The PDK used here is ASAP7 with modified .lib files: the timing, capacitance and power values were changed, while the .lef, .gds and wire RC files are unchanged. All results below are for the modified .lib, and differ from what the original PDK gives.

--- config.mk ---
export PLATFORM = asap7
export DESIGN_NAME = arbiter
export DESIGN_NICKNAME = d
export VERILOG_FILES = /design/src/rtl/arbiter.sv
export SDC_FILE = /design/constraint.sdc
export NUM_CORES = 1
export LEC_CHECK = 0
export BUFFER_PORTS_ARGS = -buffer_cell BUFx4_ASAP7_75t_R
export CAP_MARGIN = 20
export CORE_UTILIZATION = 64
export CORNER = TC
export DETAILED_ROUTE_END_ITERATION = 16
export GPL_TIMING_DRIVEN = 0
export PLACE_DENSITY_LB_ADDON = 0.2
export SETUP_SLACK_MARGIN = 50.0
export SLEW_MARGIN = 20
export SYNTH_ARGS = -nofsm -noshare
export SYNTH_HDL_FRONTEND = slang
export SYNTH_SLANG_ARGS = --single-unit
export TC_NLDM_LIB_FILES = /design/modified/asap7sc7p5t_AO_RVT_TT_nldm_211120.lib /design/modified/asap7sc7p5t_INVBUF_RVT_TT_nldm_220122.lib /design/modified/asap7sc7p5t_OA_RVT_TT_nldm_211120.lib /design/modified/asap7sc7p5t_SIMPLE_RVT_TT_nldm_211120.lib /design/modified/asap7sc7p5t_SEQ_RVT_TT_nldm_220123.lib
export TNS_END_PERCENT = 50
--- constraint.sdc ---
# times in ps, capacitances in fF
create_clock -name clk -period 470 [get_ports clk]
set_input_delay 0 -clock clk [delete_from_list [all_inputs] [get_ports clk]]
set_output_delay 0 -clock clk [all_outputs]
set_load 10 [all_outputs]
--- src/rtl/arbiter.sv ---
// Dual-issue dispatch arbiter: routes each accepted instruction to FIFO_1 or FIFO_2
// using override, register-ownership steering, then alternating load balance.
module arbiter #(
    parameter bit INIT_TARGET = 1'b0
) (
    input  logic        clk,
    input  logic        reset,
    input  logic [31:0] instr,
    input  logic        instr_valid,
    output logic        instr_ready,
    input  logic        fifo1_full,
    input  logic        fifo2_full,
    output logic [31:0] FIFO_1,
    output logic        fifo1_wr,
    output logic [31:0] FIFO_2,
    output logic        fifo2_wr,
    output logic        conflict
);

    // Handshake: an instruction transfers on a rising edge where instr_valid && instr_ready.
    // instr_ready depends on instr itself, because the full flag consulted is the chosen target's.

    logic [1:0] ovr;
    logic [4:0] src1, src2, dest;
    logic       imm;
    logic       unused_bits;

    assign ovr         = instr[28:27];
    assign src1        = instr[20:16];
    assign src2        = instr[15:11];
    assign imm         = instr[10];
    assign dest        = instr[4:0];
    assign unused_bits = ^{instr[31:29], instr[26:21], instr[9:5]};

    // Register ownership as two one-hot vectors; a register is never owned by both.
    logic [31:0] own_f1, own_f2;
    logic        toggle;

    logic dep1, dep2, forced, free, both_dep, target, accept;

    always_comb begin
        dep1     = own_f1[src1] | (!imm && own_f1[src2]) | own_f1[dest];
        dep2     = own_f2[src1] | (!imm && own_f2[src2]) | own_f2[dest];
        forced   = ovr[1];
        free     = !forced && !dep1 && !dep2;
        both_dep = !forced && dep1 && dep2;
        target   = toggle;
        if (forced) begin
            target = ovr[0];
        end else if (dep1 && !dep2) begin
            target = 1'b0;
        end else if (dep2 && !dep1) begin
            target = 1'b1;
        end else if (both_dep) begin
            // Tie-break on the first owned operand: src1, then src2 (if read), then dest.
            if (own_f1[src1] || own_f2[src1]) begin
                target = own_f2[src1];
            end else if (!imm && (own_f1[src2] || own_f2[src2])) begin
                target = own_f2[src2];
            end else begin
                target = own_f2[dest];
            end
        end
    end

    assign instr_ready = target ? !fifo2_full : !fifo1_full;
    assign accept      = instr_valid && instr_ready;

    always_ff @(posedge clk or posedge reset) begin
        if (reset) begin
            own_f1   <= '0;
            own_f2   <= '0;
            toggle   <= INIT_TARGET;
            FIFO_1   <= '0;
            FIFO_2   <= '0;
            fifo1_wr <= 1'b0;
            fifo2_wr <= 1'b0;
            conflict <= 1'b0;
        end else begin
            fifo1_wr <= accept && !target;
            fifo2_wr <= accept && target;
            conflict <= accept && both_dep;
            if (accept) begin
                if (target) begin
                    FIFO_2 <= instr;
                end else begin
                    FIFO_1 <= instr;
                end
                own_f1[dest] <= !target;
                own_f2[dest] <= target;
                if (free) begin
                    toggle <= !toggle;
                end
            end
        end
    end

endmodule

--- asap7_excerpts/config.mk ---
# Some lines of asap7/config.mk
# A value set with ?= is a default, which the design's own settings replace.
export DONT_USE_CELLS          = *x1p*_ASAP7* *xp*_ASAP7*
export DONT_USE_CELLS          += SDF* ICG*
export IO_PLACER_H             ?= M4
export IO_PLACER_V             ?= M5
export PLACE_DENSITY ?= 0.60
export MIN_ROUTING_LAYER       ?= M2
export MIN_CLK_ROUTING_LAYER   ?= M4
export MAX_ROUTING_LAYER       ?= M7
--- asap7_excerpts/tech.lef ---
# Some lines of asap7/lef/asap7_tech_1x_201209.lef
LAYER M2
  TYPE ROUTING ;
  DIRECTION HORIZONTAL ;
  WIDTH 0.018 ;
  PITCH 0.045 0.036 ;
END M2
LAYER M3
  TYPE ROUTING ;
  DIRECTION VERTICAL ;
  PITCH 0.036 ;
  WIDTH 0.018 ;
END M3
LAYER M4
  TYPE ROUTING ;
  DIRECTION HORIZONTAL ;
  PITCH 0.048 ;
  WIDTH 0.024 ;
END M4
LAYER M5
  TYPE ROUTING ;
  DIRECTION VERTICAL ;
  PITCH 0.048 ;
  WIDTH 0.024 ;
END M5
LAYER M6
  TYPE ROUTING ;
  DIRECTION HORIZONTAL ;
  PITCH 0.064 ;
  WIDTH 0.032 ;
END M6
LAYER M7
  TYPE ROUTING ;
  DIRECTION VERTICAL ;
  PITCH 0.064 ;
  WIDTH 0.032 ;
  TYPE ROUTING ;
  DIRECTION VERTICAL ;
END M7
# Some lines of asap7/lef/asap7sc7p5t_28_R_1x_220121a.lef
SITE asap7sc7p5t
  CLASS CORE ;
  SIZE 0.054 BY 0.270 ;
END asap7sc7p5t
--- asap7_excerpts/setRC.tcl ---
# Some lines of asap7/setRC.tcl
# Resistance in kohm and capacitance in fF, per um of wire. Final timing uses extracted values instead.
set_layer_rc -layer M2 -resistance 4.62311E-02 -capacitance 1.84542E-01
set_layer_rc -layer M3 -resistance 3.63251E-02 -capacitance 1.53955E-01
set_layer_rc -layer M4 -resistance 2.03083E-02 -capacitance 1.89434E-01
set_layer_rc -layer M5 -resistance 1.93005E-02 -capacitance 1.71593E-01
set_layer_rc -layer M6 -resistance 1.18619E-02 -capacitance 1.76146E-01
set_layer_rc -layer M7 -resistance 1.25311E-02 -capacitance 1.47030E-01
set_wire_rc -signal -resistance 3.23151E-02 -capacitance 1.73323E-01
set_wire_rc -clock -resistance 5.13971E-02 -capacitance 1.44549E-01
--- asap7_excerpts/modified/cells.lib ---
/* modified .lib: these are not the original PDK's values */
/* Excerpt of the modified library that the flow read. It holds, for a selection of cell families,
   the type with the most total area after synthesis of run 1. Some cells of the worst setup path
   after layout of run 1 are included. Delay tables are given for some arcs of that path, cut to the
   rows and columns near its slews and loads. Of an arc's conditions, only those that set its delay
   on the path are kept. Further tables are examples, with their first few index points only. Units
   and nominal conditions, the same in each file, are given once. Everything else is left out. */
/* /design/modified/asap7sc7p5t_AO_RVT_TT_nldm_211120.lib (modified) */
library (asap7sc7p5t_AO_RVT_TT_nldm_211120) {
  delay_model : table_lookup;
  capacitive_load_unit (1,ff);
  leakage_power_unit : "1pW";
  time_unit : "1ps";
  voltage_unit : "1V";
  input_threshold_pct_fall : 50;
  input_threshold_pct_rise : 50;
  nom_voltage : 0.7;
  output_threshold_pct_fall : 50;
  output_threshold_pct_rise : 50;
  slew_lower_threshold_pct_fall : 10;
  slew_lower_threshold_pct_rise : 10;
  slew_upper_threshold_pct_fall : 90;
  slew_upper_threshold_pct_rise : 90;
  lu_table_template (delay_template_7x7_x1) {
    variable_1 : input_net_transition;
    variable_2 : total_output_net_capacitance;
  }
  cell (AO21x1_ASAP7_75t_R) {
    area : 0.08748;
    leakage_power () {
      value : 93.4264;
    }
    pin (Y) {
      direction : output;
      function : "(A1 * A2) + (B)";
    }
    pin (A1) {
      direction : input;
      capacitance : 0.417019;
      rise_capacitance : 0.417019;
      fall_capacitance : 0.410609;
    }
    pin (A2) {
      direction : input;
      capacitance : 0.427515;
      rise_capacitance : 0.427515;
      fall_capacitance : 0.427207;
    }
    pin (B) {
      direction : input;
      capacitance : 0.428053;
      rise_capacitance : 0.423382;
      fall_capacitance : 0.428053;
    }
  }
  cell (AO33x2_ASAP7_75t_R) {
    area : 0.1458;
    pin (Y) {
      direction : output;
      function : "(A1 * A2 * A3) + (B1 * B2 * B3)";
      timing () {
        related_pin : "A2";
        timing_sense : positive_unate;
        timing_type : combinational;
        when : "(A1 * A3 * B1 * B2 * !B3)";
        cell_fall (delay_template_7x7_x1) {
          index_1 ("5, 10");
          index_2 ("1.44, 2.88, 5.76");
          values ( \
            "32.7662, 36.2198, 41.6941", \
            "33.9595, 37.4198, 42.8736" \
          );
        }
      }
    }
    pin (A1) {
      direction : input;
      capacitance : 0.369515;
      rise_capacitance : 0.365857;
      fall_capacitance : 0.369515;
    }
    pin (A2) {
      direction : input;
      capacitance : 0.321725;
      rise_capacitance : 0.321725;
      fall_capacitance : 0.319522;
    }
    pin (A3) {
      direction : input;
      capacitance : 0.346624;
      rise_capacitance : 0.346624;
      fall_capacitance : 0.344055;
    }
    pin (B1) {
      direction : input;
      capacitance : 0.394084;
      rise_capacitance : 0.393808;
      fall_capacitance : 0.394084;
    }
    pin (B2) {
      direction : input;
      capacitance : 0.350916;
      rise_capacitance : 0.350916;
      fall_capacitance : 0.345604;
    }
    pin (B3) {
      direction : input;
      capacitance : 0.366776;
      rise_capacitance : 0.366776;
      fall_capacitance : 0.360952;
    }
  }
}
/* /design/modified/asap7sc7p5t_INVBUF_RVT_TT_nldm_220122.lib (modified) */
library (asap7sc7p5t_INVBUF_RVT_TT_nldm_211120) {
  lu_table_template (delay_template_7x7_x1) {
    variable_1 : input_net_transition;
    variable_2 : total_output_net_capacitance;
  }
  cell (BUFx2_ASAP7_75t_R) {
    area : 0.0729;
    leakage_power () {
      value : 65.4845;
    }
    pin (Y) {
      direction : output;
      function : "A";
    }
    pin (A) {
      direction : input;
      capacitance : 0.384681;
      rise_capacitance : 0.384681;
      fall_capacitance : 0.384646;
    }
  }
  cell (BUFx4_ASAP7_75t_R) {
    area : 0.10206;
    pin (Y) {
      direction : output;
      function : "A";
      timing () {
        related_pin : "A";
        timing_sense : positive_unate;
        timing_type : combinational;
        cell_fall (delay_template_7x7_x1) {
          index_1 ("5, 10");
          index_2 ("2.88, 5.76, 11.52, 23.04");
          values ( \
            "21.5121, 24.5022, 29.3717, 37.7702", \
            "22.8732, 25.8458, 30.7161, 39.1444" \
          );
        }
      }
    }
    pin (A) {
      direction : input;
      capacitance : 0.387901;
      rise_capacitance : 0.387901;
      fall_capacitance : 0.387788;
    }
  }
  cell (INVx1_ASAP7_75t_R) {
    area : 0.04374;
    leakage_power () {
      value : 30.1837;
    }
    pin (Y) {
      direction : output;
      function : "!A";
      timing () {
        related_pin : "A";
        timing_sense : negative_unate;
        timing_type : combinational;
        cell_rise (delay_template_7x7_x1) {
          index_1 ("5, 10, 20");
          index_2 ("0.72, 1.44");
          values ( \
            "5.52572, 7.873", \
            "6.95949, 9.29272", \
            "9.27456, 12.2149" \
          );
        }
      }
    }
    pin (A) {
      direction : input;
      capacitance : 0.626127;
      rise_capacitance : 0.626127;
      fall_capacitance : 0.625843;
    }
  }
}
/* /design/modified/asap7sc7p5t_OA_RVT_TT_nldm_211120.lib (modified) */
library (asap7sc7p5t_OA_RVT_TT_nldm_211120) {
  lu_table_template (delay_template_7x7_x1) {
    variable_1 : input_net_transition;
    variable_2 : total_output_net_capacitance;
  }
  power_lut_template (power_template_7x7_x1) {
    variable_1 : input_transition_time;
    variable_2 : total_output_net_capacitance;
  }
  cell (OA211x2_ASAP7_75t_R) {
    area : 0.11664;
    pin (Y) {
      direction : output;
      function : "(A1 * B * C) + (A2 * B * C)";
      timing () {
        related_pin : "B";
        timing_sense : positive_unate;
        timing_type : combinational;
        when : "(A1 * A2 * C)";
        cell_fall (delay_template_7x7_x1) {
          index_1 ("5, 10");
          index_2 ("1.44, 2.88");
          values ( \
            "34.3882, 38.3171", \
            "36.0987, 40.0605" \
          );
        }
      }
    }
    pin (A1) {
      direction : input;
      capacitance : 0.463687;
      rise_capacitance : 0.458967;
      fall_capacitance : 0.463687;
    }
    pin (A2) {
      direction : input;
      capacitance : 0.491063;
      rise_capacitance : 0.490818;
      fall_capacitance : 0.491063;
    }
    pin (B) {
      direction : input;
      capacitance : 0.374121;
      rise_capacitance : 0.374121;
      fall_capacitance : 0.368172;
    }
    pin (C) {
      direction : input;
      capacitance : 0.384231;
      rise_capacitance : 0.384231;
      fall_capacitance : 0.376063;
    }
  }
  cell (OA21x2_ASAP7_75t_R) {
    area : 0.10206;
    leakage_power () {
      value : 104.915;
    }
    pin (Y) {
      direction : output;
      function : "(A1 * B) + (A2 * B)";
      internal_power () {
        related_pin : "B";
        when : "(!A1 * A2)";
        rise_power (power_template_7x7_x1) {
          index_1 ("5, 10");
          index_2 ("1.44, 2.88, 5.76");
          values ( \
            "0.202526, 0.212313, 0.222242", \
            "0.198208, 0.2077, 0.217883" \
          );
        }
      }
    }
    pin (A1) {
      direction : input;
      capacitance : 0.52695;
      rise_capacitance : 0.519788;
      fall_capacitance : 0.52695;
    }
    pin (A2) {
      direction : input;
      capacitance : 0.555646;
      rise_capacitance : 0.554728;
      fall_capacitance : 0.555646;
    }
    pin (B) {
      direction : input;
      capacitance : 0.544021;
      rise_capacitance : 0.544021;
      fall_capacitance : 0.536855;
    }
  }
}
/* /design/modified/asap7sc7p5t_SIMPLE_RVT_TT_nldm_211120.lib (modified) */
library (asap7sc7p5t_SIMPLE_RVT_TT_nldm_211120) {
  lu_table_template (delay_template_7x7_x1) {
    variable_1 : input_net_transition;
    variable_2 : total_output_net_capacitance;
  }
  power_lut_template (power_template_7x7_x1) {
    variable_1 : input_transition_time;
    variable_2 : total_output_net_capacitance;
  }
  cell (AND3x1_ASAP7_75t_R) {
    area : 0.08748;
    leakage_power () {
      value : 73.5548;
    }
    pin (Y) {
      direction : output;
      function : "(A * B * C)";
    }
    pin (A) {
      direction : input;
      capacitance : 0.489497;
      rise_capacitance : 0.488955;
      fall_capacitance : 0.489497;
    }
    pin (B) {
      direction : input;
      capacitance : 0.459002;
      rise_capacitance : 0.459002;
      fall_capacitance : 0.449114;
    }
    pin (C) {
      direction : input;
      capacitance : 0.458401;
      rise_capacitance : 0.458401;
      fall_capacitance : 0.4476;
    }
  }
  cell (AND4x1_ASAP7_75t_R) {
    area : 0.10206;
    pin (Y) {
      direction : output;
      function : "(A * B * C * D)";
      timing () {
        related_pin : "A";
        timing_sense : positive_unate;
        timing_type : combinational;
        cell_rise (delay_template_7x7_x1) {
          index_1 ("40, 80");
          index_2 ("0.72, 1.44");
          values ( \
            "21.5608, 24.1203", \
            "25.9493, 28.5221" \
          );
        }
      }
    }
    pin (A) {
      direction : input;
      capacitance : 0.493535;
      rise_capacitance : 0.492574;
      fall_capacitance : 0.493535;
    }
    pin (B) {
      direction : input;
      capacitance : 0.458592;
      rise_capacitance : 0.458592;
      fall_capacitance : 0.44917;
    }
    pin (C) {
      direction : input;
      capacitance : 0.455922;
      rise_capacitance : 0.455922;
      fall_capacitance : 0.444955;
    }
    pin (D) {
      direction : input;
      capacitance : 0.471257;
      rise_capacitance : 0.471257;
      fall_capacitance : 0.460486;
    }
  }
  cell (NAND2x1_ASAP7_75t_R) {
    area : 0.08748;
    leakage_power () {
      value : 71.1637;
    }
    pin (Y) {
      direction : output;
      function : "(!A) + (!B)";
      timing () {
        related_pin : "B";
        timing_sense : negative_unate;
        timing_type : combinational;
        cell_fall (delay_template_7x7_x1) {
          index_1 ("20, 40");
          index_2 ("0.72, 1.44");
          values ( \
            "7.35538, 9.43834", \
            "9.29066, 12.1674" \
          );
        }
      }
      internal_power () {
        related_pin : "B";
        rise_power (power_template_7x7_x1) {
          index_1 ("5, 10, 20");
          index_2 ("0.72, 1.44, 2.88");
          values ( \
            "0.191956, 0.199592, 0.205776", \
            "0.184404, 0.190387, 0.197307", \
            "0.176934, 0.181486, 0.188381" \
          );
        }
      }
    }
    pin (A) {
      direction : input;
      capacitance : 0.722834;
      rise_capacitance : 0.722834;
      fall_capacitance : 0.696399;
    }
    pin (B) {
      direction : input;
      capacitance : 0.722942;
      rise_capacitance : 0.721855;
      fall_capacitance : 0.722942;
    }
  }
  cell (NOR2x1_ASAP7_75t_R) {
    area : 0.08748;
    leakage_power () {
      value : 32.8251;
    }
    pin (Y) {
      direction : output;
      function : "(!A * !B)";
      timing () {
        related_pin : "A";
        timing_sense : negative_unate;
        timing_type : combinational;
        cell_rise (delay_template_7x7_x1) {
          index_1 ("5, 10, 20");
          index_2 ("0.72, 1.44, 2.88");
          values ( \
            "6.64724, 8.65669, 12.6153", \
            "7.72415, 9.74946, 13.7287", \
            "9.43397, 11.6876, 15.6882" \
          );
        }
      }
    }
    pin (A) {
      direction : input;
      capacitance : 0.75102;
      rise_capacitance : 0.722807;
      fall_capacitance : 0.75102;
    }
    pin (B) {
      direction : input;
      capacitance : 0.762885;
      rise_capacitance : 0.762885;
      fall_capacitance : 0.761033;
    }
  }
  cell (OR3x1_ASAP7_75t_R) {
    area : 0.08748;
    leakage_power () {
      value : 38.5267;
    }
    pin (Y) {
      direction : output;
      function : "(A) + (B) + (C)";
      timing () {
        related_pin : "B";
        timing_sense : positive_unate;
        timing_type : combinational;
        cell_fall (delay_template_7x7_x1) {
          index_1 ("10, 20");
          index_2 ("0.72, 1.44");
          values ( \
            "23.7136, 26.6896", \
            "25.7019, 28.6792" \
          );
        }
      }
    }
    pin (A) {
      direction : input;
      capacitance : 0.544188;
      rise_capacitance : 0.544188;
      fall_capacitance : 0.542259;
    }
    pin (B) {
      direction : input;
      capacitance : 0.508817;
      rise_capacitance : 0.498404;
      fall_capacitance : 0.508817;
    }
    pin (C) {
      direction : input;
      capacitance : 0.50908;
      rise_capacitance : 0.497695;
      fall_capacitance : 0.50908;
    }
  }
  cell (TIEHIx1_ASAP7_75t_R) {
    area : 0.04374;
    leakage_power () {
      value : 0.710235;
    }
    pin (H) {
      direction : output;
      function : "1";
    }
  }
  cell (XNOR2x2_ASAP7_75t_R) {
    area : 0.16038;
    leakage_power () {
      value : 139.557;
    }
    pin (Y) {
      direction : output;
      function : "(A * B) + (!A * !B)";
      timing () {
        related_pin : "A";
        timing_sense : positive_unate;
        timing_type : combinational;
        when : "B";
        cell_rise (delay_template_7x7_x1) {
          index_1 ("5, 10, 20");
          index_2 ("1.44, 2.88");
          values ( \
            "21.4503, 25.0704", \
            "22.5813, 26.2009", \
            "24.7835, 28.391" \
          );
        }
      }
    }
    pin (A) {
      direction : input;
      capacitance : 0.778124;
      rise_capacitance : 0.774714;
      fall_capacitance : 0.778124;
    }
    pin (B) {
      direction : input;
      capacitance : 0.752278;
      rise_capacitance : 0.752278;
      fall_capacitance : 0.668616;
    }
  }
}
/* /design/modified/asap7sc7p5t_SEQ_RVT_TT_nldm_220123.lib (modified) */
library (asap7sc7p5t_SEQ_RVT_TT_nldm_220123) {
  lu_table_template (delay_template_7x7) {
    variable_1 : input_net_transition;
    variable_2 : total_output_net_capacitance;
  }
  power_lut_template (passive_power_template_7x1) {
    variable_1 : input_transition_time;
  }
  cell (DFFASRHQNx1_ASAP7_75t_R) {
    area : 0.37908;
    leakage_power () {
      value : 216.416;
    }
    pin (QN) {
      direction : output;
      function : "IQN";
      timing () {
        related_pin : "CLK";
        timing_sense : non_unate;
        timing_type : rising_edge;
        cell_rise (delay_template_7x7) {
          index_1 ("10, 20, 40");
          index_2 ("2.88, 5.76");
          values ( \
            "37.369, 45.2695", \
            "39.2526, 47.1503", \
            "42.3741, 50.2741" \
          );
        }
      }
    }
    pin (CLK) {
      direction : input;
      capacitance : 0.351803;
      rise_capacitance : 0.351803;
      fall_capacitance : 0.350433;
      internal_power () {
        when : "(!D * !RESETN * !SETN * !QN)";
        rise_power (passive_power_template_7x1) {
          index_1 ("5, 10");
          values ( \
            "0.293715, 0.290519" \
          );
        }
      }
    }
    pin (D) {
      direction : input;
      capacitance : 0.426876;
      rise_capacitance : 0.426876;
      fall_capacitance : 0.424654;
    }
    pin (RESETN) {
      direction : input;
      capacitance : 0.56224;
      rise_capacitance : 0.56224;
      fall_capacitance : 0.560366;
    }
    pin (SETN) {
      direction : input;
      capacitance : 0.820382;
      rise_capacitance : 0.818702;
      fall_capacitance : 0.820382;
    }
    ff (IQN,IQNN) {
      clear : "!SETN";
      clocked_on : "CLK";
      next_state : "!D";
      preset : "!RESETN";
    }
  }
}
Results with the modified .lib:
Yosys cells after proc, flatten, opt, wreduce, memory -nomap -nowiden. Cells that the tools add are included.

Register bits after elaboration: 132. Bits in latches: 0. Memory bits (writable): 0. ROM bits: 0. Output and inout port bits: 68. Word-level logic and storage cells: 67. Memories: 0.

$add $sub $neg: 0. $mul: 0. Divide/modulo/power cells: 0. Magnitude comparators: 4. Equal/unequal tests: 0. Shift-type cells: 0. Muxes and demuxes: 23. Bitwise operators: 5. Reduce and logical (&&, ||, !) cells: 27.

Operators by type and width (count): bitwise mux 32 bit (2); binary-select mux 1 bit (select 5 bit) (6); < comparator 5 x 6 -> 1 bit (second input constant) (3); logical AND 1 bit (14); two-way mux 1 bit (14); logical NOT 1 bit (8); AND reduction 2 bit (3); demux 1 bit (select 5 bit) (1); greater-or-equal comparator 5 x 1 -> 1 bit (second input constant) (1); bitwise OR 1 bit (4); logical OR 1 bit (2); NOT 1 bit (1).

Longest topological paths before layout. Gate-level depths: netlist of run 1.

Depth in word-level cells: 14. Mapped depth: 15. Mapped depth without buffers: 11.

Least setup slack after synthesis of run 1. No wires, ideal clock.

Path type: reg-to-reg. Start point: reg own_f1[11]. End point: reg own_f1[17]. Data arrival time: 315.2 ps. Data required time: 465.9 ps. Path slack: 150.7 ps. Cell stages (with the launch flop): 13. Buffers on the path: 2. Path through: DFFASRHQNx1 NAND2x1 OA211x2 OR3x1 OA21x2 OA211x2 AO21x1 AO211x2 OA21x2 BUFx3 OA211x2 AO21x1 BUFx3.

Longest elaborated chain between the ends: 13.

RTL lines: start, declared (line 36) `logic [31:0] own_f1, own_f2;`; start signal, assigned by index (line 89) `own_f1[dest] <= !target;`; binary-select mux 1 bit (select 5 bit) (line 42, 58); two-way mux 1 bit (not written as such) (line 42, 58); logical AND 1 bit (line 42) `dep1 = own_f1[src1] | (!imm && own_f1[src2]) | own_f1[dest];`; bitwise OR 1 bit (2 in series) (line 42); logical AND 1 bit (2 in series) (line 46) `both_dep = !forced && dep1 && dep2;`; two-way mux 1 bit (line 54) `end else if (both_dep) begin`; two-way mux 1 bit (line 52) `end else if (dep2 && !dep1) begin`; two-way mux 1 bit * (line 50) `end else if (dep1 && !dep2) begin`; two-way mux 1 bit * (line 48) `if (forced) begin`; logical NOT 1 bit or two-way mux 1 bit (tied branches) (line 89, 66); bitwise mux 32 bit or logical AND 1 bit (tied branches) (line 89, 67).

Mark *: on every way between the ends. The rest lies on a longest branch, timed or not. The select of a mux whose other input is x is not followed. A chain may end at the register's enable or synchronous reset.

Final worst setup path of run 1.
Start point: reg own_f2[26]. End point: out instr_ready.

Longest elaborated chain between the ends: 11.

RTL lines: start, declared (line 36); start signal, assigned by index (line 90) `own_f2[dest] <= target;`; binary-select mux 1 bit (select 5 bit) (line 43, 58, 59); two-way mux 1 bit (not written as such) (line 43, 58, 59); logical OR 1 bit or logical AND 1 bit (tied branches) (line 58, 43); logical AND 1 bit or bitwise OR 1 bit (tied branches) (line 58, 43); two-way mux 1 bit or bitwise OR 1 bit (tied branches) (line 58, 43); two-way mux 1 bit or logical AND 1 bit (tied branches) (line 56, 46); two-way mux 1 bit (line 54); two-way mux 1 bit (line 52); two-way mux 1 bit * (line 50); two-way mux 1 bit * (line 48); two-way mux 1 bit * (line 66) `assign instr_ready = target ? !fifo2_full : !fifo1_full;`; end, declared (line 10) `output logic instr_ready,`.

Marked as above.

The excerpt's cells in the synthesized netlist of run 1.
Instances and area: DFFASRHQNx1 (count 132, area of all instances 50.039 µm²); NAND2x1 (count 139, area of all instances 12.160 µm²); OA21x2 (count 93, area of all instances 9.492 µm²); OA211x2 (count 73, area of all instances 8.515 µm²); INVx1 (count 140, area of all instances 6.124 µm²); BUFx2 (count 67, area of all instances 4.884 µm²); AND3x1 (count 36, area of all instances 3.149 µm²); AO21x1 (count 36, area of all instances 3.149 µm²); OR3x1 (count 31, area of all instances 2.712 µm²); NOR2x1 (count 27, area of all instances 2.362 µm²); AND4x1 (count 5, area of all instances 0.510 µm²); AO33x2 (count 3, area of all instances 0.437 µm²); XNOR2x2 (count 1, area of all instances 0.160 µm²); TIEHIx1 (count 1, area of all instances 0.044 µm²); types not in the excerpt (21) (count 182, area of all instances 20.397 µm²); total (count 966, area of all instances 124.134 µm²).

Worst setup path after layout of run 1, arc by arc. Extracted parasitics: loads include the wires, and delays are computed at the effective capacitance, not at the whole load.

Path type: reg-to-output. Clock arrival at the launching flip-flop: 60.4 ps.

Arc by arc: DFFASRHQNx1 (arc CLK->QN, edges rise->rise, wire delay to the input 0.0 ps, slew at the input 11.6 ps, fanout 4, load capacitance 5.30 fF, arc delay 43.9 ps, arrival at the output 104.3 ps); NAND2x1 (arc B->Y, edges rise->fall, wire delay to the input 0.9 ps, slew at the input 34.6 ps, fanout 1, load capacitance 0.58 fF, arc delay 8.3 ps, arrival at the output 113.5 ps); OA211x2 (arc B->Y, edges fall->fall, wire delay to the input 0.1 ps, slew at the input 9.2 ps, fanout 1, load capacitance 0.61 fF, arc delay 33.5 ps, arrival at the output 147.1 ps); OR3x1 (arc B->Y, edges fall->fall, wire delay to the input 0.0 ps, slew at the input 12.4 ps, fanout 1, load capacitance 0.70 fF, arc delay 24.1 ps, arrival at the output 171.2 ps); AO33x2 (arc A2->Y, edges fall->fall, wire delay to the input 0.1 ps, slew at the input 9.8 ps, fanout 1, load capacitance 1.48 fF, arc delay 33.9 ps, arrival at the output 205.2 ps); AOI221x1 (arc C->Y, edges fall->rise, wire delay to the input 0.2 ps, slew at the input 12.7 ps, fanout 5, load capacitance 4.02 fF, arc delay 27.6 ps, arrival at the output 233.0 ps); AND4x1 (arc A->Y, edges rise->rise, wire delay to the input 0.5 ps, slew at the input 50.9 ps, fanout 1, load capacitance 0.71 fF, arc delay 22.7 ps, arrival at the output 256.2 ps); AO211x2 (arc B->Y, edges rise->rise, wire delay to the input 0.1 ps, slew at the input 9.2 ps, fanout 6, load capacitance 5.47 fF, arc delay 27.1 ps, arrival at the output 283.4 ps); OA21x2 (arc B->Y, edges rise->rise, wire delay to the input 0.4 ps, slew at the input 26.2 ps, fanout 7, load capacitance 5.87 fF, arc delay 34.9 ps, arrival at the output 318.6 ps); BUFx3 (arc A->Y, edges rise->rise, wire delay to the input 0.5 ps, slew at the input 32.5 ps, fanout 10, load capacitance 8.11 fF, arc delay 26.1 ps, arrival at the output 345.2 ps); NAND2x1 (arc B->Y, edges rise->fall, wire delay to the input 0.6 ps, slew at the input 25.2 ps, fanout 1, load capacitance 0.81 fF, arc delay 8.1 ps, arrival at the output 354.0 ps); OA21x2 (arc B->Y, edges fall->fall, wire delay to the input 0.1 ps, slew at the input 9.1 ps, fanout 1, load capacitance 0.58 fF, arc delay 16.3 ps, arrival at the output 370.3 ps); BUFx4 (arc A->Y, edges fall->fall, wire delay to the input 0.1 ps, slew at the input 8.2 ps, fanout 1, load capacitance 10.41 fF, arc delay 28.7 ps, arrival at the output 399.0 ps).

Data arrival time: 400.2 ps. Data required time: 470.0 ps. Path slack: 69.8 ps.

Results with the modified .lib:
==> flow_summary_export.csv, run 1 <==
group,metric,value,unit
synth,synth_flop_cell,"DFFASRHQNx1",
synth,yosysTopAreaCell,"DFFASRHQNx1",
setup_path,cp.required,470,ps
synth,synth.area.top_cells,"DFFASRHQNx1 40%, NAND2x1 9.8%, OA21x2 7.6%, OA211x2 6.9%, INVx1 4.9%",
setup_path,critPathKind,"reg2out",
timing,fin_crit,400,ps
synth,synthArstFlopShare,100,%
drt,num_vias,10800,
global_route,grtUsageTotal,16.9,%
timing,post-route-period-util,85.1,%
cts,clockBufferDepth,2,
cts,cts_resized,0,
synth,synth_area,124,um2
global_route,grt_pass1_vias,9696,
setup_path,reg2reg_depth,13,
placed_design,gp_congestion,0.621,
setup_path,worstPathCellList,"NAND2x1 -> OA211x2 -> OR3x1 -> AO33x2 -> AOI221x1 -> AND4x1 -> AO211x2 -> OA21x2 -> BUFx3 -> NAND2x1 -> OA21x2 -> BUFx4",
outcome,status,"completed",
die,fp-row-count,51,
setup_path,r2r-start,"own_f2[26]",
synth,synth_top_area_share,40.3,%
finish,final_util,79.9,%
finish,nFillCells,884,
synth,yosys_warnings,1,
drt,detail_route.wl_per_cell,2.50,um
placed_design,hpwlAfterDp,2530,um
die,die_x,15.9,um
finish,final_area,153,um2
cts,root_buffer,"BUFx4",
synth,seq_area_frac_synth,40.3,%
drt,drt_iter0_markers,379,
setup_path,crit_cells,12,
placed_design,place_ws,106,ps
timing,worst_slew_pin_slew,91.7,ps
placed_design,placed_area,144,um2
global_route,grt_start_max_net_pins,56,
timing,maxSlewViolCount,0,
finish,diodes,0,
placed_design,portBuffers,99,
cts,cts_sinks,132,
synth,synth.distinct_cells,35,
synth,syn-mean-instance-area,0.129,um2
finish,area_growth_syn_to_layout,23.0,%
finish,layout-drive-gt1-share,40.2,%
power,vdd_drop_max,3120,uV
setup_path,cp_top_family,"compound AO/OA/AOI/OAI gates",
die,core,191,um2
min_path,worst_hold_path_type,"in2reg",
drt,m3_length,1800,um
cts,cts_hold_buf,62,
die,die_y,15.9,um
power,total_leakage_power,72.6,nW
setup_path,cp-endpoint,"instr_ready",
die,floorplan.initialDensity,65.0,%
cts,clk_latency,61,ps
cts,clk_pin_slew,12,ps
setup_path,crit_slowest_cell,"DFFASRHQNx1",
setup_path,crit_arrival,400,ps
timing,finalClockSkew,4.30,ps
timing,rsz0062_at_grt,"false",
drt,drc_errors,0,
setup_path,critPathCaptureType,"output pin",
drt,wl,3490,um
die,io_pins,105,
setup_path,crit_buf_inv,2,
setup_path,startpoint,"own_f2[26]",
global_route,grt_pass1_wl,5250,um
cts,cts_setup_buffers,0,
drt,drt-m2-wl,1000,um
global_route,globalRoute.totalOverflow,0,
drt,drt.antenna.violating_nets,0,
drt,dr.pass1.iters,4,
drt,viasPerCell,7.72,
synth,ys_seq_elements,132,
timing,setup_viol,0,
die,dieArea,254,um2
cts,htreeDepth,4,
synth,syn_inst,966,
cts,numCtsBuffers,17,
timing,clock.fmax,2.50,GHz
setup_path,start_kind,"flop",
power,p_per_area,9000,nW/um2
setup_path,r2r-end,"own_f1[18]",
timing,final_hold_viol_count,0,
timing,setup_slack,69.8,ps
drt,wl_m4,580,um
timing,hold_ws,1.92,ps
setup_path,r2r_slack,98,ps
run,cap_viol_max_count,0,
setup_path,max_stage_delay,44,ps
timing,tns,0,ps
min_path,hold_start,"instr[8]",
finish,fin_nets,1316,
timing,slew_headroom,71.3,%
setup_path,critPathMaxFanout,10,
cts,cts_tree,"built",
==> metal layers <==
layer	track usage (%)	share of wire [%]	vias to the layer above
M4	4.51	17	150
M3	36.8	51	1200
M2	37.2	29	5669
M7	0	0	-
M5	3.72	3.0	5
M1	-	-	3735
M6	0	0.14	0
==> stage by stage <==
stage          cells  power (mW)
2_1_floorplan   1097       0.936
3_3_place_gp    1298        1.06
4_1_cts         1394        1.36
5_1_grt         1394        1.40
6_report        1394        1.37
3_5_place_dp    1300        1.07
==> where the power goes <==
part / switching (mW) / internal, mW / total, mW
registers: 0.0536 / 0.440 / 0.494
logic: 0.337 / 0.261 / 0.597
clock network: 0.123 / 0.159 / 0.282
total: 0.513 / 0.860 / 1.37
==> final cells by class <==
type,instances,area [um2],share of cell area (%)
Tap cell,102,2.97,1.95
Tie cell,132,5.77,3.78
Buffer,95,7.71,5.05
Clock inverter,15,1.12,0.736
Sequential cell,132,50.0,32.8
Multi-Input combinational cell,596,60.1,39.4
Timing Repair Buffer,163,15.3,10.0
Inverter,142,6.27,4.11
Clock buffer,17,3.37,2.21
==> synth_stat cells, drive strengths merged, types with 3 or more instances <==
cell       instances
AND2              34
BUF               95
AOI22             19
AND4               5
OA21              93
AO221              6
OA211             73
INV              142
OR2               18
AND3              36
AO21              36
DFFASRHQN        132
NAND2            140
OR3               31
NOR2              27
AO32              26
AO222              3
AO33               3
OR5                3
OAI21             16
AOI21             16
OR4                4
==> logic make-up after synthesis <==
group	count (synthesis)	synth area share, %
buf+inv	237	11.2
xor+xnor	1	0.129
flops	132	40.3
compound gates	295	26.8
other cells	1	0.0352
simple gates	300	21.5
==> how the worst min path moves through the flow <==
stage | to | slack [ps] | cells past startpoint
global route | FIFO_2[31] | 0.2 | 4
global placement | own_f2[29] | 32 | 1
detailed placement | FIFO_2[10] | 27 | 2
finish | FIFO_2[8] | 2 | 4
floorplan | FIFO_2[21] | 14 | 1
CTS | FIFO_2[6] | 0.05 | 4
==> placed cells by master, fill, tap and decap left out, drive strengths merged, types with 18 or more instances in the layout <==
master	netlist	layout
OA21	93	93
AND2	34	34
OR2	18	18
INV	142	157
NOR2	27	27
OR3	31	31
AND3	36	36
OA211	73	73
NAND2	140	140
DFFASRHQN	132	132
AO32	26	26
TIEHI	1	132
BUF	95	275
AO21	36	36
AOI22	19	19
==> registers in the layout (all words and copies together) (netlist names) <==
name / flops
toggle: 1
own_f2: 32
own_f1: 32
FIFO_2: 32
fifo1_wr: 1
fifo2_wr: 1
conflict: 1
FIFO_1: 32
==> worst reg2reg max path: cells and delay by family, from the launching register on <==
family / cells / stage delay (ps)
compound gates: 7 / 194
buf+inv: 3 / 74
simple gates: 3 / 48
flops: 1 / 44
No activity file was read; power rests on OpenSTA's default activity.
==> run 2: changes to the inputs <==
--- a/config.mk
+++ b/config.mk
@@ -7,8 +7,9 @@
 export LEC_CHECK = 0
 export BUFFER_PORTS_ARGS = -buffer_cell BUFx4_ASAP7_75t_R
 export CAP_MARGIN = 20
-export CORE_UTILIZATION = 64
+export CORE_UTILIZATION = 36
 export CORNER = TC
+export CTS_CLUSTER_SIZE = 24
 export DETAILED_ROUTE_END_ITERATION = 16
 export GPL_TIMING_DRIVEN = 0
 export PLACE_DENSITY_LB_ADDON = 0.2
Results with the modified .lib:
==> run 2 against run 1 <==
Compared with the run above:
- count of clock-buffer cells in the layout rose by 3
- final cell count rose by 3.1%
- final area rose by 1.1%
- non-clock buffer count rose by 9
- setup slack got worse by 4.5 ps
- sequential cell count did not move
- register-to-register slack got worse by 12 ps
- via count fell by 3.2%
- sequential share of layout area fell by 0.36 points
- routed wire length rose by 6.4%
- sequential power barely moved
==> flow_summary_export.csv, run 2 (same netlist as run 1, synthesis figures left out) <==
group,metric,value,unit
outcome,status,"completed",
power,total_leakage_power,72.9,nW
finish,fin_nets,1325,
power,vdd_drop_max,2290,uV
finish,final_area,154,um2
drt,wl_m4,386,um
cts,clk_pin_slew,11,ps
cts,htreeDepth,4,
cts,cts_sinks,132,
drt,num_vias,10400,
setup_path,worstPathCellList,"NAND2x1 -> OA211x2 -> OR3x1 -> OA21x2 -> OA211x2 -> AO21x1 -> AO211x2 -> OA21x2 -> BUFx3 -> NAND2x1 -> OA21x2 -> BUFx4",
cts,cts_resized,0,
die,fp-row-count,68,
setup_path,critPathCaptureType,"output pin",
setup_path,critPathKind,"reg2out",
timing,slew_headroom,68.8,%
global_route,grt_start_max_net_pins,56,
die,core,340,um2
setup_path,max_stage_delay,44,ps
drt,drt_iter0_markers,221,
placed_design,place_ws,96.2,ps
global_route,grtUsageTotal,10.4,%
die,floorplan.initialDensity,36.5,%
drt,wl,3710,um
setup_path,crit_arrival,405,ps
die,die_y,20.6,um
global_route,grt_pass1_vias,9200,
setup_path,start_kind,"flop",
cts,numCtsBuffers,17,
power,power.switching,0.506,mW
timing,tns,0,ps
drt,dr.pass1.iters,4,
power,p_total,1.37,mW
timing,final_hold_viol_count,0,
timing,setup_slack,65.4,ps
cts,root_buffer,"BUFx4",
timing,finalClockSkew,6.27,ps
setup_path,cp_top_family,"compound AO/OA/AOI/OAI gates",
timing,worst_slew_pin_slew,99.9,ps
run,cap_viol_max_count,0,
drt,m3_length,1820,um
finish,layout-drive-gt1-share,40.7,%
finish,diodes,0,
drt,drc_errors,0,
global_route,grt_pass1_wl,5420,um
placed_design,gp_congestion,0.639,
drt,drt.antenna.violating_nets,0,
cts,clockBufferDepth,2,
setup_path,r2r_slack,86,ps
setup_path,cp.required,470,ps
min_path,worst_hold_path_type,"in2reg",
power,seqPwrFrac,36.0,%
timing,maxSlewViolCount,0,
die,dieArea,423,um2
finish,final_util,45.4,%
power,pwr-share-comb,43.6,%
timing,rsz0062_at_grt,"false",
power,p_clk_share,20.4,%
setup_path,crit_buf_inv,2,
drt,detail_route.wl_per_cell,2.58,um
cts,cts_tree,"built",
die,die_x,20.6,um
placed_design,hpwlAfterDp,2800,um
drt,drt-m2-wl,1400,um
setup_path,crit_slowest_cell,"DFFASRHQNx1",
finish,area_growth_syn_to_layout,24.3,%
power,p_per_area,8890,nW/um2
cts,clk_latency,64,ps
global_route,globalRoute.totalOverflow,0,
placed_design,portBuffers,99,
power,p_sw_share,36.9,%
die,io_pins,105,
finish,layout_common_cells,"139 x INVx1, 139 x NAND2x1, 137 x BUFx2",
timing,clock.fmax,2.47,GHz
setup_path,critPathMaxFanout,10,
placed_design,placed_area,145,um2
timing,fin_crit,405,ps
timing,post-route-period-util,86.1,%
drt,viasPerCell,7.25,
timing,setup_viol,0,
power,p_int,0.866,mW
setup_path,cpMostUsedCell,"OA21x2",
[run 2: cell count changes in the layout (fill, tap and decap cells not counted), sizes merged]
cell	previous run	this run
BUF	275	287
INV	157	154
[run 2: stage by stage]
step,hold WS (ps),cells
after detailed placement,32.2,1334
after CTS,0.223,1434
after global routing,2.01,1437
after global placement,32.4,1332
after floorplan,14.2,1097
final,2.59,1437
[run 2: per-layer routing]
layer / vias to the layer above / share of wire, % / track usage, %
M1: 3753 / - / -
M2: 5796 / 38 / 24.0
M3: 780 / 49 / 21.1
M4: 89 / 10 / 2.92
M5: 2 / 2.7 / 2.81
M6: 0 / 0 / 0
M7: - / 0 / 0
[run 2: final cells by class]
cell class / instances / area [um2]
Tap cell: 136 / 3.97
Clock inverter: 12 / 0.816
Sequential cell: 132 / 50.0
Fill cell: 1832 / 186
Buffer: 95 / 7.71
Multi-Input combinational cell: 596 / 60.1
Tie cell: 132 / 5.77
Inverter: 142 / 6.27
Clock buffer: 20 / 3.67
Timing Repair Buffer: 172 / 16.0
[run 2: worst register-to-register path, stage delays in order, from the launching register on]
cell         delay [ps]
DFFASRHQNx1          41
NAND2x1               9
OA211x2              33
OR3x1                27
AO33x2               36
AOI221x1             22
BUFx3                20
NAND3x1               8
OA21x2               27
AOI21x1              30
INVx2                29
BUFx6f               24
BUFx2                30
NAND2x1              12
OA21x2               22
[run 2: repair_timing]
| action | in CTS | in global routing |
|---|---|---|
| hold buffers | 68 | 1 |
| endpoints found under the hold margin | 96 | 1 |
| endpoints found under the setup margin | 0 | 1 |
| setup buffers | 0 | 2 |
[run 2: final timing paths]
kind | startpoint | to | cells past startpoint
worst max-delay path | own_f1[11] | instr_ready | 12
min in group asynchronous | reset | FIFO_2[0] | 6
worst min register to register | own_f2[25] | own_f2[25] | 1
worst max register to register | own_f2[26] | FIFO_2[0] | 14
worst min-delay path | instr[15] | FIFO_2[15] | 5
max in group asynchronous | reset | FIFO_1[5] | 6
[run 2: power by group through the flow]
stage               Sequential (mW)  Combinational, mW  Clock [mW]
global route                  0.497              0.618       0.294
finish                        0.494              0.598       0.280
global placement              0.500              0.575           0
floorplan                     0.487              0.449           0
CTS                           0.493              0.596       0.284
detailed placement            0.498              0.578           0
==> run 3: changes to the inputs <==
--- a/config.mk
+++ b/config.mk
@@ -7,6 +7,7 @@
 export LEC_CHECK = 0
 export BUFFER_PORTS_ARGS = -buffer_cell BUFx4_ASAP7_75t_R
 export CAP_MARGIN = 20
+export CORE_ASPECT_RATIO = 0.9
 export CORE_UTILIZATION = 36
 export CORNER = TC
 export CTS_CLUSTER_SIZE = 24
Results with the modified .lib:
==> run 3 against run 2 <==
Compared with the run above:
- first-iteration DRC count up 22%
- utilization increased by 0.35 points
- setup slack better by 2.6 ps
- worst hold slack better by 2.5 ps
- via count is 2.8% higher
- clock skew decreased by 1.6 ps
- register-to-register slack better by 9.5 ps
- power rose by 1.4%
- largest cell class unchanged
- global-route usage is 0.31 points higher
- sequential power barely moved
- count of clock-buffer cells in the layout fell by 2
- clock power is 7% higher
==> flow_summary_export.csv, run 3 (same netlist as run 1, synthesis figures left out) <==
group,metric,value,unit
outcome,status,"completed",
placed_design,portBuffers,99,
drt,drt.antenna.violating_nets,0,
run,cap_viol_max_count,0,
die,die_x,21.6,um
setup_path,r2r_slack,96,ps
die,core,337,um2
timing,maxSlewViolCount,0,
setup_path,max_stage_delay,43,ps
drt,num_vias,10700,
timing,hold_ws,5.04,ps
min_path,worst_hold_path_type,"in2reg",
drt,m3_length,1690,um
timing,final_hold_viol_count,0,
cts,cts_setup_buffers,0,
min_path,hold-path-endpoint,"FIFO_1[0]",
setup_path,r2r-start,"own_f2[31]",
cts,clockBufferDepth,2,
setup_path,start_kind,"flop",
drt,dr.pass1.iters,4,
min_path,hold_depth,4,
cts,root_buffer,"BUFx4",
placed_design,hpwlAfterDp,2830,um
setup_path,critPathMaxFanout,10,
timing,post-route-period-util,85.5,%
die,io_pins,105,
setup_path,crit_arrival,402,ps
setup_path,critPathKind,"reg2out",
cts,cts_sinks,132,
timing,setup_viol,0,
global_route,grtUsageTotal,10.7,%
global_route,grt_start_max_net_pins,51,
global_route,grt_pass1_vias,9121,
drt,drt_iter0_markers,269,
setup_path,cp.required,470,ps
timing,slew_headroom,75.5,%
drt,top_layer_used,"M5",
cts,clk_latency,62,ps
drt,drc_errors,0,
timing,tns,0,ps
setup_path,cp_top_family,"compound AO/OA/AOI/OAI gates",
min_path,hold_start,"instr[0]",
die,die_y,19.6,um
global_route,grt_pass1_wl,5480,um
cts,cts_resized,0,
cts,cts_tree,"built",
drt,wl_m4,478,um
cts,clk_pin_slew,13,ps
setup_path,critPathCaptureType,"output pin",
finish,area_growth_syn_to_layout,24.1,%
setup_path,crit_slowest_cell,"DFFASRHQNx1",
die,fp-row-count,64,
setup_path,crit_cells,12,
power,p_per_area,9030,nW/um2
drt,drt-m2-wl,1550,um
die,floorplan.initialDensity,36.9,%
finish,layout_common_cells,"139 x INVx1, 139 x NAND2x1, 135 x BUFx2",
timing,clock.fmax,2.49,GHz
placed_design,gp_congestion,0.632,
finish,fin_nets,1322,
timing,fin_crit,402,ps
setup_path,crit_buf_inv,2,
setup_path,r2r-end,"own_f1[18]",
power,vdd_drop_max,2840,uV
timing,worst_slew_pin_slew,78.5,ps
setup_path,worstPathCellList,"NAND2x1 -> OA211x2 -> OR3x1 -> AO33x2 -> AOI221x1 -> AND4x1 -> AO211x2 -> OA21x2 -> BUFx3 -> NAND2x1 -> OA21x2 -> BUFx4",
setup_path,reg2reg_depth,13,
power,total_leakage_power,73.0,nW
drt,viasPerCell,7.51,
cts,numCtsBuffers,17,
timing,finalClockSkew,4.69,ps
timing,rsz0062_at_grt,"false",
cts,htreeDepth,4,
global_route,globalRoute.totalOverflow,0,
drt,wl,3790,um
drt,detail_route.wl_per_cell,2.66,um
finish,diodes,0,
finish,layout-drive-gt1-share,40.5,%
die,dieArea,423,um2
==> run 3: cell count changes in the layout (fill, tap and decap cells not counted), sizes merged <==
cell,before,now
BUF,287,282
INV,154,156
==> run 3: cell type report <==
class | instances | area [um2]
fillers | 1823 | 183
clock buffers | 18 | 3.48
flip-flops and latches | 132 | 50.0
inverters | 142 | 6.27
clock inverters | 14 | 1.22
plain buffers | 95 | 7.71
well taps | 128 | 3.73
repair buffers | 169 | 15.7
tie cells | 132 | 5.77
multi-input cells | 596 | 60.1
==> run 3: per-layer routing <==
layer | global-route usage (%) | up-vias
M1 | - | 3747
M2 | 28.1 | 6025
M3 | 19.4 | 854
M4 | 3.26 | 88
M5 | 2.04 | 0
M6 | 0 | 0
M7 | 0 | -
==> run 3: power by group <==
part           leakage [nW]  switching, mW  internal [mW]  total [mW]
Combinational          51.7          0.337          0.262       0.599
Clock                  3.33          0.133          0.167       0.299
Sequential             18.0         0.0519          0.440       0.492
Total                  73.0          0.521          0.869        1.39
==> run 3: timing repair <==
item | in CTS | in global routing
hold buffers | 68 | 0
hold endpoints to repair | 97 | 0
endpoints found under the setup margin | 0 | 0
==> run 3: worst max-delay path by stage <==
stage	from	end	slack (ps)
finish	own_f2[31]	instr_ready	68
global placement	instr[16]	FIFO_1[14]	94
CTS	own_f2[26]	instr_ready	68
detailed placement	instr[16]	FIFO_1[13]	95
floorplan	own_f1[11]	own_f1[17]	151
global route	own_f2[27]	instr_ready	55
==> run 3: worst min-delay path: cells and delay by family <==
family | cells | cell delay (ps)
AO/OA/AOI/OAI | 1 | 15
AND/OR/NAND/NOR | 1 | 9
buffers and inverters | 2 | 45
==> run 3: per-stage QoR <==
| stage | cell area [um2] | setup slack (ps) | instances | utilization (%) | power, mW |
|---|---|---|---|---|---|
| 5_1_grt | 154 | 54.6 | 1426 | 45.7 | 1.43 |
| 3_3_place_gp | 144 | 94.0 | 1324 | 42.7 | 1.08 |
| 6_report | 154 | 68.0 | 1426 | 45.7 | 1.39 |
| 4_1_cts | 154 | 68.3 | 1426 | 45.7 | 1.39 |
| 3_5_place_dp | 144 | 95.3 | 1326 | 42.9 | 1.08 |
| 2_1_floorplan | 130 | 151 | 1097 | - | 0.936 |
